`config.mk`:
```
export PLATFORM = ihp-sg13g2
export DESIGN_NAME = mem_access_unit
export DESIGN_NICKNAME = d
export VERILOG_FILES = /design/src/rtl/mem_access_unit.sv
export SDC_FILE = /design/constraint.sdc
export NUM_CORES = 1
export LEC_CHECK = 0
export BUFFER_PORTS_ARGS = -buffer_cell sg13g2_buf_2
export CAP_MARGIN = 40
export CORE_MARGIN = 17
export CORE_UTILIZATION = 45
export DETAILED_ROUTE_END_ITERATION = 10
export PLACE_DENSITY = 0.8
export SLEW_MARGIN = 20
export SYNTH_ARGS = -nofsm -noshare
export SYNTH_HDL_FRONTEND = slang
export SYNTH_SLANG_ARGS = --single-unit
```
`constraint.sdc`:
```
create_clock -name clk -period 1.7 [get_ports clk]
set_clock_uncertainty 0.15 [all_clocks]
set_input_delay 0 -clock clk [delete_from_list [all_inputs] [get_ports clk]]
set_output_delay 0 -clock clk [all_outputs]
set_load 0.01 [all_outputs]
```
`src/rtl/mem_access_unit.sv`:
```
// MEM-stage load/store controller: drives a variable-latency dmem handshake,
// stalls the pipeline while an access is outstanding, extends load data.
module mem_access_unit #(
  parameter int unsigned TIMEOUT_CYCLES = 16
) (
  input  logic        clk,
  input  logic        reset_n,
  input  logic        mem_valid,
  input  logic        mem_read,
  input  logic        mem_write,
  input  logic [2:0]  funct3,
  input  logic [31:0] addr,
  input  logic [31:0] store_data,
  output logic        dmem_req,
  output logic        dmem_we,
  output logic [31:0] dmem_addr,
  output logic [31:0] dmem_wdata,
  output logic [3:0]  dmem_be,
  input  logic        dmem_ack,
  input  logic [31:0] dmem_rdata,
  output logic [31:0] read_data,
  output logic        stall,
  output logic        misaligned,
  output logic        bus_error
);

  typedef enum logic [1:0] {IDLE, BUSY, DONE} state_t;

  localparam int unsigned CW = (TIMEOUT_CYCLES > 1) ? $clog2(TIMEOUT_CYCLES) : 1;

  state_t          state_q, state_d;
  logic            req_q, req_d;
  logic            we_q, we_d;
  logic [31:0]     addr_q, addr_d;
  logic [31:0]     wdata_q, wdata_d;
  logic [3:0]      be_q, be_d;
  logic [31:0]     rdata_q, rdata_d;
  logic            berr_q, berr_d;
  logic [CW-1:0]   cnt_q, cnt_d;
  logic [1:0]      off_q, off_d;
  logic [2:0]      f3_q, f3_d;

  logic            mem_op;
  logic            mis;
  logic            acc;
  logic [1:0]      sz;
  logic [3:0]      be_nxt;
  logic [31:0]     wdata_nxt;
  logic            timeout_hit;

  // Byte/half lane select followed by sign or zero extension.
  function automatic logic [31:0] extend(input logic [31:0] w, input logic [1:0] off,
                                         input logic [2:0] f3);
    logic [7:0]  b;
    logic [15:0] h;
    b = w[{off, 3'b000} +: 8];
    h = off[1] ? w[31:16] : w[15:0];
    case (f3)
      3'b000:  extend = {{24{b[7]}}, b};
      3'b001:  extend = {{16{h[15]}}, h};
      3'b100:  extend = {24'b0, b};
      3'b101:  extend = {16'b0, h};
      default: extend = w;
    endcase
  endfunction

  // Loads and stores share the size encoding in funct3[1:0]: 00 byte, 01 half, 1x word.
  always_comb begin
    mem_op     = mem_read | mem_write;
    sz         = funct3[1:0];
    mis        = ((sz == 2'b01) & addr[0]) | (sz[1] & (addr[1:0] != 2'b00));
    acc        = mem_valid & mem_op & ~mis;
    misaligned = mem_valid & mem_op & mis;

    be_nxt    = 4'b1111;
    wdata_nxt = store_data;
    if (mem_write) begin
      case (sz)
        2'b00: begin
          be_nxt    = 4'b0001 << addr[1:0];
          wdata_nxt = {4{store_data[7:0]}};
        end
        2'b01: begin
          be_nxt    = 4'b0011 << {addr[1], 1'b0};
          wdata_nxt = {2{store_data[15:0]}};
        end
        default: begin
          be_nxt    = 4'b1111;
          wdata_nxt = store_data;
        end
      endcase
    end
  end

  assign timeout_hit = (TIMEOUT_CYCLES != 0) && (cnt_q == CW'(TIMEOUT_CYCLES - 1));

  always_comb begin
    state_d = state_q;
    req_d   = req_q;
    we_d    = we_q;
    addr_d  = addr_q;
    wdata_d = wdata_q;
    be_d    = be_q;
    rdata_d = rdata_q;
    berr_d  = berr_q;
    cnt_d   = cnt_q;
    off_d   = off_q;
    f3_d    = f3_q;
    stall   = 1'b0;

    case (state_q)
      IDLE: begin
        stall = acc;
        if (acc) begin
          req_d   = 1'b1;
          we_d    = mem_write;
          addr_d  = {addr[31:2], 2'b00};
          wdata_d = wdata_nxt;
          be_d    = be_nxt;
          cnt_d   = '0;
          off_d   = addr[1:0];
          f3_d    = funct3;
          state_d = BUSY;
        end
      end
      BUSY: begin
        stall = 1'b1;
        if (dmem_ack) begin
          req_d = 1'b0;
          if (!we_q) rdata_d = extend(dmem_rdata, off_q, f3_q);
          state_d = DONE;
        end else if (timeout_hit) begin
          req_d  = 1'b0;
          berr_d = 1'b1;
          if (!we_q) rdata_d = '0;
          state_d = DONE;
        end else begin
          cnt_d = cnt_q + CW'(1);
        end
      end
      DONE: begin
        berr_d  = 1'b0;
        state_d = IDLE;
      end
      default: state_d = IDLE;
    endcase
  end

  always_ff @(posedge clk or negedge reset_n) begin
    if (!reset_n) begin
      state_q <= IDLE;
      req_q   <= 1'b0;
      we_q    <= 1'b0;
      addr_q  <= '0;
      wdata_q <= '0;
      be_q    <= '0;
      rdata_q <= '0;
      berr_q  <= 1'b0;
      cnt_q   <= '0;
      off_q   <= '0;
      f3_q    <= '0;
    end else begin
      state_q <= state_d;
      req_q   <= req_d;
      we_q    <= we_d;
      addr_q  <= addr_d;
      wdata_q <= wdata_d;
      be_q    <= be_d;
      rdata_q <= rdata_d;
      berr_q  <= berr_d;
      cnt_q   <= cnt_d;
      off_q   <= off_d;
      f3_q    <= f3_d;
    end
  end

  assign dmem_req   = req_q;
  assign dmem_we    = we_q;
  assign dmem_addr  = addr_q;
  assign dmem_wdata = wdata_q;
  assign dmem_be    = be_q;
  assign read_data  = rdata_q;
  assign bus_error  = berr_q;

endmodule

```
== After elaboration in Yosys (flattened, before gate mapping) ==
Index checks and enable logic that the tools add are counted.
Widths: inputs -> output; s select.
Word-level totals
  register bits after elaboration: 112
  output and inout port bits: 105
  logic and storage cells: 75
Cells by class
  $add $sub $neg: 1
  eq/ne operators: 12
  shifts and indexed selects: 3
  multiplexer cells: 26
  bitwise operators: 9
  reductions and logical operators: 13
Operators with widths (number)
  $mux 32: 5
  $pmux 32 s4: 1
  $pmux 32 s2: 1
  $shiftx 32x6->8: 1
  $mux 16: 1
  $mux 4: 4
  $pmux 4 s2: 2
  $reduce_and 3->1: 3
  $ne 2x2->1 const B: 4
  $reduce_bool 2->1: 4
  $eq 3x3->1 const B: 2
  $mux 2: 3
  $pmux 1 s2: 3
  $and 1x1->1: 5
  $mux 1: 5
  $add 4x1->4 const B: 1
  $eq 2x1->1 const B: 2
  $eq 4x4->1 const B: 1
  $logic_not 2->1: 2
  $pmux 2 s2: 1
  $reduce_and 2->1: 2
  $reduce_and 4->1: 1
  $shl 1x2->4 const A: 1
  $shl 2x2->4 const A: 1
  other kinds (6): 8

== Longest topological paths before layout ==
Gate-level depths: netlist of the first run.
  depth in word-level cells: 7
  depth in mapped cells: 8
  gate-level depth less buffers: 5

== Least setup slack after synthesis of the first run ==
No wires, ideal clock.
  path kind: flip-flop to flip-flop
  start: register state_q[0]
  end: register rdata_q[21], in the netlist read_data[21]
  data arrival time: 0.868 ns
  required time: 1.432 ns
  slack: 0.564 ns
  stages on the path, launching flop included: 8
  period minus slack after synthesis: 1.136 ns
  cell sequence: dfrbpq_1 nor2b_2 nand3b_1 buf_4 nor3_2 nand2_2 buf_2 nand3_1
Between the ends
  cells in the longest elaborated chain, start to end: 2
RTL lines
  start: declaration: RTL line 31  | state_t state_q, state_d;
  start signal: assignment: RTL line 163  | state_q <= state_d;
  $eq 2x1->1: RTL line 111  | case (state_q)
  $reduce_and 3->1 (no source line)
  end signal: assignment: RTL line 169  | rdata_q <= rdata_d;
  end: declaration: RTL line 37  | logic [31:0] rdata_q, rdata_d;
Every way passes these cells.
A chain may end at the register's enable or synchronous reset.

== Worst setup path in the final report of the first run ==
  start: input port addr[0]
  end: register wdata_q[26], in the netlist dmem_wdata[26]
Between the ends
  cells in the longest elaborated chain, start to end: 6
  elaborated cells between the ends (all ways): 7
  classes of those cells: 5 x bitwise; 2 x reduce/logical
RTL lines
  start: declaration: RTL line 12  | input logic [31:0] addr,
  $reduce_bool 2->1: RTL line 71  | mis = ((sz == 2'b01) & addr[0]) | (sz[1] & (addr[1:0] != 2'b00));
  $and 1x1->1: RTL line 71
  $or 1x1->1 *: RTL line 71
  $not 1->1 *: RTL line 72  | acc = mem_valid & mem_op & ~mis;
  $and 1x1->1 *: RTL line 72
  $reduce_and 2->1 (no source line) *
  end signal: assignment: RTL line 167  | wdata_q <= wdata_d;
  end: declaration: RTL line 35  | logic [31:0] wdata_q, wdata_d;
Mark *: on every way between the ends. The rest lies on a longest branch, timed or not.

==> flow_metrics.tcl, run 1 <==
set metrics [dict create \
    routed_wirelength_mm 27.2 \
    crit_family "buffers and inverters" \
    fin_crit_ps 1640 \
    ys.flop_type "dfrbpq_1" \
    area_growth_pct 45.5 \
    dp_cells 734 \
    final_area_um2 14100 \
    power.density_nw_per_um2 667 \
    end_kind "register" \
    p_leak_nw 575 \
    htree_num_levels 4 \
    drv_slew 0 \
    core_area_um2 21000 \
    vias 5149 \
    clock-sinks 112 \
    die_w_um 181 \
    crit_slowest_cell "dlygate4sd3_1" \
    violations "fanout limit" \
    wl_per_cell_um 31.6 \
    nets 968 \
    final-instance-count-excl-fill 861 \
    cts.clk_slew.worst_paths_ps 30 \
    dpl_worst_slack_ps 243 \
    cts_tree "done" \
    crit_chain "dlygate4sd3_1, buf_2, o21ai_1, nand3b_1, or3_1, buf_8, buf_2, nor3_1, dlygate4sd3_1, a21o_1" \
    dp_hpwl_mm 18.9 \
    fin_crit_sh 0.966 \
    vdd_drop_max_mv 6.54 \
    setup_viol 0 \
    critPathKind "in -> reg" \
    worstSkewPairLatency_ps 290 \
    grt_max_degree 17 \
    hp-class "in -> out" \
    postRouteAntennaNets 0 \
    status "finished, violations left" \
    slew_headroom 0.878 \
    grt_pass1_wl_mm 40.8 \
    synth_warnings 1 \
    cp_max_fo 8 \
    yosysMostFrequentCell "dfrbpq_1" \
    place_congestion 0.597 \
    yosys.area.top_type_share 0.564 \
    required_ps 1730 \
    grt_usage 0.111 \
    cts_root_buffer "buf_8" \
    io_buffers 207 \
    drt-pass1-iter-count 5 \
    start_kind "input pin" \
    tap_cells 0 \
    antenna_found_initial 0 \
    drive_gt1_frac 0.282 \
    first_global_vias 5282 \
    n_antenna_cell 0 \
    ys_seq_area_frac 0.564 \
    worst_slew_pin_slew_ps 307 \
    worst_slack_ps 57.7 \
    avgSynthCellArea_um2 19.6 \
    drc_errors 0 \
    finalHoldViolations 0 \
    tritoncts.num_buffers 17 \
    vias_per_cell 5.98 \
    max_freq_mhz 609 \
    hold_ws_ps 88.8 \
    grt_overflow_total 0 \
    cap_viol_max_count 0 \
    yosysUniqueCellTypes 28 \
    rsz0062_at_grt "false" \
    synth_common_cells "dfrbpq_1 (112), mux2_1 (60), nand2_1 (54)" \
    fanout_violations 1 \
    placed_area_um2 11600 \
    ys_seq_elements 112 \
    syn_area_um2 9720 \
    fp.dieH_um 181 \
    setup_tns_ps 0 \
    clk_path_buf_depth 2 \
    critPathArrivalTime_ps 1670 \
    crit_buf_inv 5 \
    ios 210 \
    die_area_um2 32800 \
    fillers 908 \
    synth_top_cell_by_area "dfrbpq_1" \
    synthTopCellsByArea "dfrbpq_1 (56%), mux2_1 (11%), nand2_1 (4.0%)" \
    rows 38 \
    seqCellArea_um2 5490 \
    multi_input_area_um2 3670 \
    start_util 0.462 \
    syn_inst 496 \
    max_stage_delay_ps 390 \
    drt_iter0_markers 342 \
]
routing by layer:
metal / part of all wire / GRT usage / up-vias / routed length, um
Metal1: - / - / 2541 / -
Metal2: 0.54 / 0.295 / 2393 / 14600
Metal4: 0.050 / 0.00672 / 2 / 1360
Metal3: 0.41 / 0.159 / 213 / 11200
Metal5: 0.00088 / 0.000424 / - / 24
worst register-to-register path, delay by kind of cell (launching register included):
kind	cells	stage delay, ps
flip-flops	1	240
AO/OA/AOI/OAI	3	400
buffers and inverters	1	410
AND/OR/NAND/NOR	1	190
state kept, by name, summed over array words and instances (netlist names), 2 cells and up:
signal	count
dmem_wdata	32
cnt_q	4
state_q	2
f3_q	3
dmem_addr	30
read_data	32
dmem_be	4
off_q	2
worst paths after layout:
path / slack [ps] / cells after the start / endpoint / start
max: 60 / 10 / dmem_wdata[26] / addr[0]
min: 90 / 4 / misaligned / mem_valid
max reg2reg: 180 / 5 / read_data[2] / off_q[0]
min reg2reg: 140 / 2 / read_data[14] / read_data[14]
max in group asynchronous: 690 / 4 / cnt_q[2] / reset_n
min in group asynchronous: 180 / 2 / dmem_addr[18] / reset_n
final cells by class:
type	instances	area share
multi-input cells	340	0.259
repair buffers	385	0.297
tie cells	2	0.00103
clock buffers	17	0.0530
inverters	5	0.00192
flip-flops and latches	112	0.388
repair_timing:
item / 4_1_cts / 5_1_grt
gates resized for setup: 0 / 6
endpoints found under the hold margin: 124 / 0
endpoints found under the setup margin: 0 / 4
hold buffers: 110 / 0
setup buffers: 0 / 1
per-stage QoR:
step                      power, mW  utilization
final                          9.43        0.673
after global routing           9.80        0.673
after CTS                      9.42        0.672
after detailed placement       7.15        0.551
after global placement         7.06        0.551
after floorplan                6.09            -
cells in the final DEF (no fill, tap or decap), drive strengths merged, types with 23 or more instances in the layout:
| master | instances |
|---|---|
| a21oi | 24 |
| nand2 | 55 |
| nand3 | 25 |
| mux2 | 60 |
| nor2 | 30 |
| dfrbpq | 112 |
| o21ai | 42 |
| a21o | 25 |
| nor3 | 23 |
| dlygate4sd3 | 109 |
| buf | 293 |
kinds of logic (layout without fill, tap and decap cells):
logic type	after synthesis	after routing	share of synthesized area
DFF	112	112	0.564
other	1	2	0.000746
and+or+nand+nor	175	175	0.154
buffers and inverters	43	407	0.0595
AOI/OAI and AO/OA	105	105	0.110
muxes	60	60	0.112
report_power, final:
part | switching, mW | total [mW] | internal (mW)
logic | 1.03 | 2.17 | 1.15
registers | 0.381 | 5.15 | 4.77
clock network | 0.706 | 2.11 | 1.41
(Power assumes the default switching activity.)
==> run 2: changes to the inputs <==
Settings changed: CTS_BUF_LIST set to sg13g2_buf_16.
==> flow_metrics.tcl, run 2 (synthesis gave the netlist of run 1 again) <==
set metrics [dict create \
    holdPathStages 3 \
    hold_path.startpoint "funct3[0]" \
    tap_cells 0 \
    clock-sinks 112 \
    slew_headroom 0.878 \
    violations "fanout limit" \
    fin_crit_ps 1610 \
    drc_errors 0 \
    power_frac_seq 0.545 \
    metal3_length_mm 11.1 \
    critPathArrivalTime_ps 1540 \
    grt_util_metal2 0.286 \
    drv_slew 0 \
    first_global_vias 5285 \
    area_growth_pct 44.5 \
    cp_max_fo 8 \
    ios 210 \
    tritoncts.num_buffers 17 \
    fin_crit_sh 0.948 \
    vdd_drop_max_mv 6.48 \
    clockPowerShare 0.227 \
    routed_wirelength_mm 26.7 \
    metal2Wirelength_mm 14.2 \
    cts_tree "done" \
    setup_viol 0 \
    drt_iter0_markers 350 \
    p_sw_frac 0.223 \
    setup_tns_ps 0 \
    start_kind "input pin" \
    cts_root_buffer "buf_16" \
    p_leak_nw 579 \
    max_freq_mhz 620 \
    start_util 0.462 \
    cap_viol_max_count 0 \
    grtUsagemetal3 0.159 \
    grt_max_degree 17 \
    vias 5136 \
    drive_gt1_frac 0.279 \
    hold_ws_ps 11.2 \
    p_switching_mw 2.11 \
    reg2reg_from "cnt_q[2]" \
    place_congestion 0.597 \
    vias_per_cell 6.01 \
    fp.dieH_um 181 \
    n_antenna_cell 0 \
    grt_use_metal4 0.00727 \
    wl_per_cell_um 31.3 \
    fanout_violations 1 \
    grt_usage 0.109 \
    status "finished, violations left" \
    ff2ff_path_depth 7 \
    nets 961 \
    intPower_mw 7.35 \
    cts.clk_slew.worst_paths_ps 30 \
    antenna_found_initial 0 \
    cp-startpoint "mem_write" \
    die_area_um2 32800 \
    required_ps 1630 \
    final_cell_mix "buf_2 (214), dfrbpq_1 (112), dlygate4sd3_1 (103)" \
    clk_path_buf_depth 2 \
    postRouteAntennaNets 0 \
    die_w_um 181 \
    worst_slew_pin_slew_ps 306 \
    rsz0062_at_grt "false" \
    route.metal4.wl_mm 1.32 \
    dp_hpwl_mm 18.9 \
    hp-class "in -> reg" \
    top_usage_layer "Metal2" \
    core_area_um2 21000 \
    end_kind "register" \
    grt_pass1_wl_mm 40.1 \
    power.density_nw_per_um2 673 \
    drt-pass1-iter-count 4 \
    io_buffers 207 \
    share_comb_of_total_power 0.228 \
    grt_overflow_total 0 \
    postCtsSetupRepairBufs 0 \
    critPathKind "in -> reg" \
    layout_commonest_cell "buf_2" \
    finalHoldViolations 0 \
    rows 38 \
    worstSkewPairLatency_ps 210 \
    htree_num_levels 4 \
]
-- run 2: cell count changes in the layout (fill, tap and decap cells not counted) --
cell,change
buf_16,+1
nor2b_2,-1
nor3_1,+1
nor3_2,-1
nor2b_1,+1
buf_8,-1
buf_1,+2
buf_2,-3
dlygate4sd3_1,-6
-- run 2: stage by stage --
step | total power, mW | instance area (um^2) | std cells | setup WS, ps | util
2_1_floorplan | 6.09 | 9730 | 497 | 564 | -
4_1_cts | 9.45 | 14000 | 854 | 154 | 0.668
3_3_place_gp | 7.06 | 11600 | 734 | 327 | 0.551
3_5_place_dp | 7.15 | 11600 | 734 | 243 | 0.551
6_report | 9.46 | 14000 | 854 | 87.9 | 0.668
5_1_grt | 9.81 | 14000 | 854 | 39.3 | 0.668
-- run 2: path summary, 6_finish.rpt --
path                            slack (ps)              to
worst max-delay path                    90  dmem_wdata[23]
worst min-delay path                    10         f3_q[0]
worst max register to register         200   read_data[22]
worst min register to register         130   read_data[14]
max in group asynchronous              590        cnt_q[2]
min in group asynchronous              280   dmem_addr[18]
-- run 2: what timing repair did --
action | 4_1_cts | 5_1_grt
gates resized for setup | 0 | 1
endpoints found under the hold margin | 109 | 0
hold buffers | 103 | 0
endpoints found under the setup margin | 0 | 1
-- run 2: final cells by class --
class | instances | area (um^2)
clock buffers | 17 | 771
multi-input cells | 340 | 3660
tie cells | 2 | 14.5
flip-flops and latches | 112 | 5490
repair buffers | 378 | 4090
fillers | 915 | 6980
inverters | 5 | 27.2
-- run 2: layer usage --
metal,vias up,share of wire
Metal1,2530,-
Metal5,-,0.0027
Metal3,192,0.42
Metal2,2408,0.53
Metal4,6,0.049
-- run 2: power groups by stage --
stage	registers, mW	clock network (mW)	logic, mW
floorplan	5.22	0	0.863
global placement	5.13	0	1.93
detailed placement	5.16	0	1.99
CTS	5.14	2.18	2.13
global route	5.22	2.26	2.34
finish	5.15	2.15	2.16
-- run 2: critical path, stage by stage --
cell           delay, ps
dlygate4sd3_1        360
buf_2                100
nor2b_1              230
buf_1                230
and2_1               130
a21oi_1               30
dlygate4sd3_1        390
o21ai_1               80
==> run 3: changes to the inputs <==
Settings changed: CORE_UTILIZATION 45 to 40, PLACE_DENSITY 0.8 to 0.73.
==> flow_metrics.tcl, run 3 (synthesis gave the netlist of run 1 again) <==
set metrics [dict create \
    critPathKind "in -> reg" \
    postRouteAntennaNets 0 \
    finalHoldViolations 0 \
    status "finished, violations left" \
    postCtsSetupRepairBufs 0 \
    first_global_vias 5267 \
    setup_tns_ps 0 \
    critPathArrivalTime_ps 1550 \
    htree_num_levels 4 \
    fp.dieH_um 190 \
    place_congestion 0.605 \
    crit_buf_inv 4 \
    drt_iter0_markers 338 \
    placed_area_um2 11600 \
    worstSkewPairLatency_ps 220 \
    crit_slowest_cell "dlygate4sd3_1" \
    vias_per_cell 5.86 \
    wl_per_cell_um 30.4 \
    dp_cells 732 \
    rsz0062_at_grt "false" \
    end_kind "register" \
    power.density_nw_per_um2 669 \
    clk_path_buf_depth 2 \
    p_total_mw 9.45 \
    crit_chain "dlygate4sd3_1, buf_2, nor2b_1, buf_1, and2_1, a21oi_1, dlygate4sd3_1, o21ai_1" \
    routed_wirelength_mm 26.1 \
    core_area_um2 23500 \
    rows 40 \
    start_util 0.414 \
    cp_common_cell "dlygate4sd3_1" \
    io_buffers 207 \
    fanout_violations 1 \
    p_leak_nw 724 \
    drt-pass1-iter-count 4 \
    dp_hpwl_mm 19.2 \
    final-instance-count-excl-fill 857 \
    antenna_found_initial 0 \
    grt_max_degree 17 \
    clock-sinks 112 \
    cp_max_fo 7 \
    crit_family "buffers and inverters" \
    tap_cells 0 \
    cap_viol_max_count 0 \
    cts_tree "done" \
    worst_slack_ps 85.7 \
    hold_ws_ps 105 \
    ios 210 \
    vias 5026 \
    drv_slew 0 \
    fin_crit_ps 1610 \
    worst_slew_pin_slew_ps 315 \
    required_ps 1640 \
    max_stage_delay_ps 400 \
    grt_usage 0.0968 \
    drive_gt1_frac 0.280 \
    n_antenna_cell 0 \
    fin_crit_sh 0.950 \
    layout_commonest_cell "buf_2" \
    final_cell_mix "buf_2 (216), dfrbpq_1 (112), dlygate4sd3_1 (108)" \
    fin_util 0.600 \
    cts_root_buffer "buf_16" \
    die_area_um2 36100 \
    final_area_um2 14100 \
    cts.clk_slew.worst_paths_ps 30 \
    grt_overflow_total 0 \
    drc_errors 0 \
    setup_viol 0 \
    max_freq_mhz 619 \
    grt_pass1_wl_mm 39.0 \
    nets 964 \
    die_w_um 190 \
    vdd_drop_max_mv 12.0 \
    violations "fanout limit" \
    slew_headroom 0.874 \
    dpl_worst_slack_ps 237 \
    area_growth_pct 45.2 \
    tritoncts.num_buffers 17 \
    hp-class "in -> out" \
    start_kind "input pin" \
]
## run 3: cell count changes in the layout (fill, tap and decap cells not counted)
cell,before,now
buf_4,1,2
buf_1,59,54
nor3_1,20,21
nor3_2,3,2
buf_2,214,216
dlygate4sd3_1,103,108
## run 3: final cells by class
class                   count  area, um^2
fillers                  1146        9400
flip-flops and latches    112        5490
repair buffers            381        4170
multi-input cells         340        3650
clock buffers              17         771
inverters                   5        27.2
tie cells                   2        14.5
## run 3: layer usage
layer	up-vias	routed length [um]	global-route usage
Metal5	-	12	0
Metal4	2	905	0.00160
Metal3	131	11200	0.148
Metal2	2353	14000	0.249
Metal1	2540	-	-
## run 3: worst min-delay path, delay by kind of cell
family	cells	cell delay, ps
compound gates	2	110
buf+inv	2	150
## run 3: final timing paths
kind                                from             end  slack, ps  cells after the start
setup / recovery               mem_write  dmem_wdata[16]         90                      8
max in group asynchronous        reset_n    read_data[4]        640                      4
setup reg to reg                off_q[1]    read_data[7]        190                      6
hold / removal                 mem_valid      misaligned        110                      4
hold reg to reg            read_data[14]   read_data[14]        140                      2
min in group asynchronous        reset_n   dmem_wdata[7]        390                      3
## run 3: where the power goes
part	total [mW]	internal (mW)	switching (mW)
logic	2.15	1.15	1.01
clock network	2.15	1.44	0.705
registers	5.15	4.77	0.377
## run 3: what timing repair did
action	4_1_cts	5_1_grt
hold buffers	108	0
endpoints found under the hold margin	115	0
endpoints found under the setup margin	0	1
resized for setup	0	1
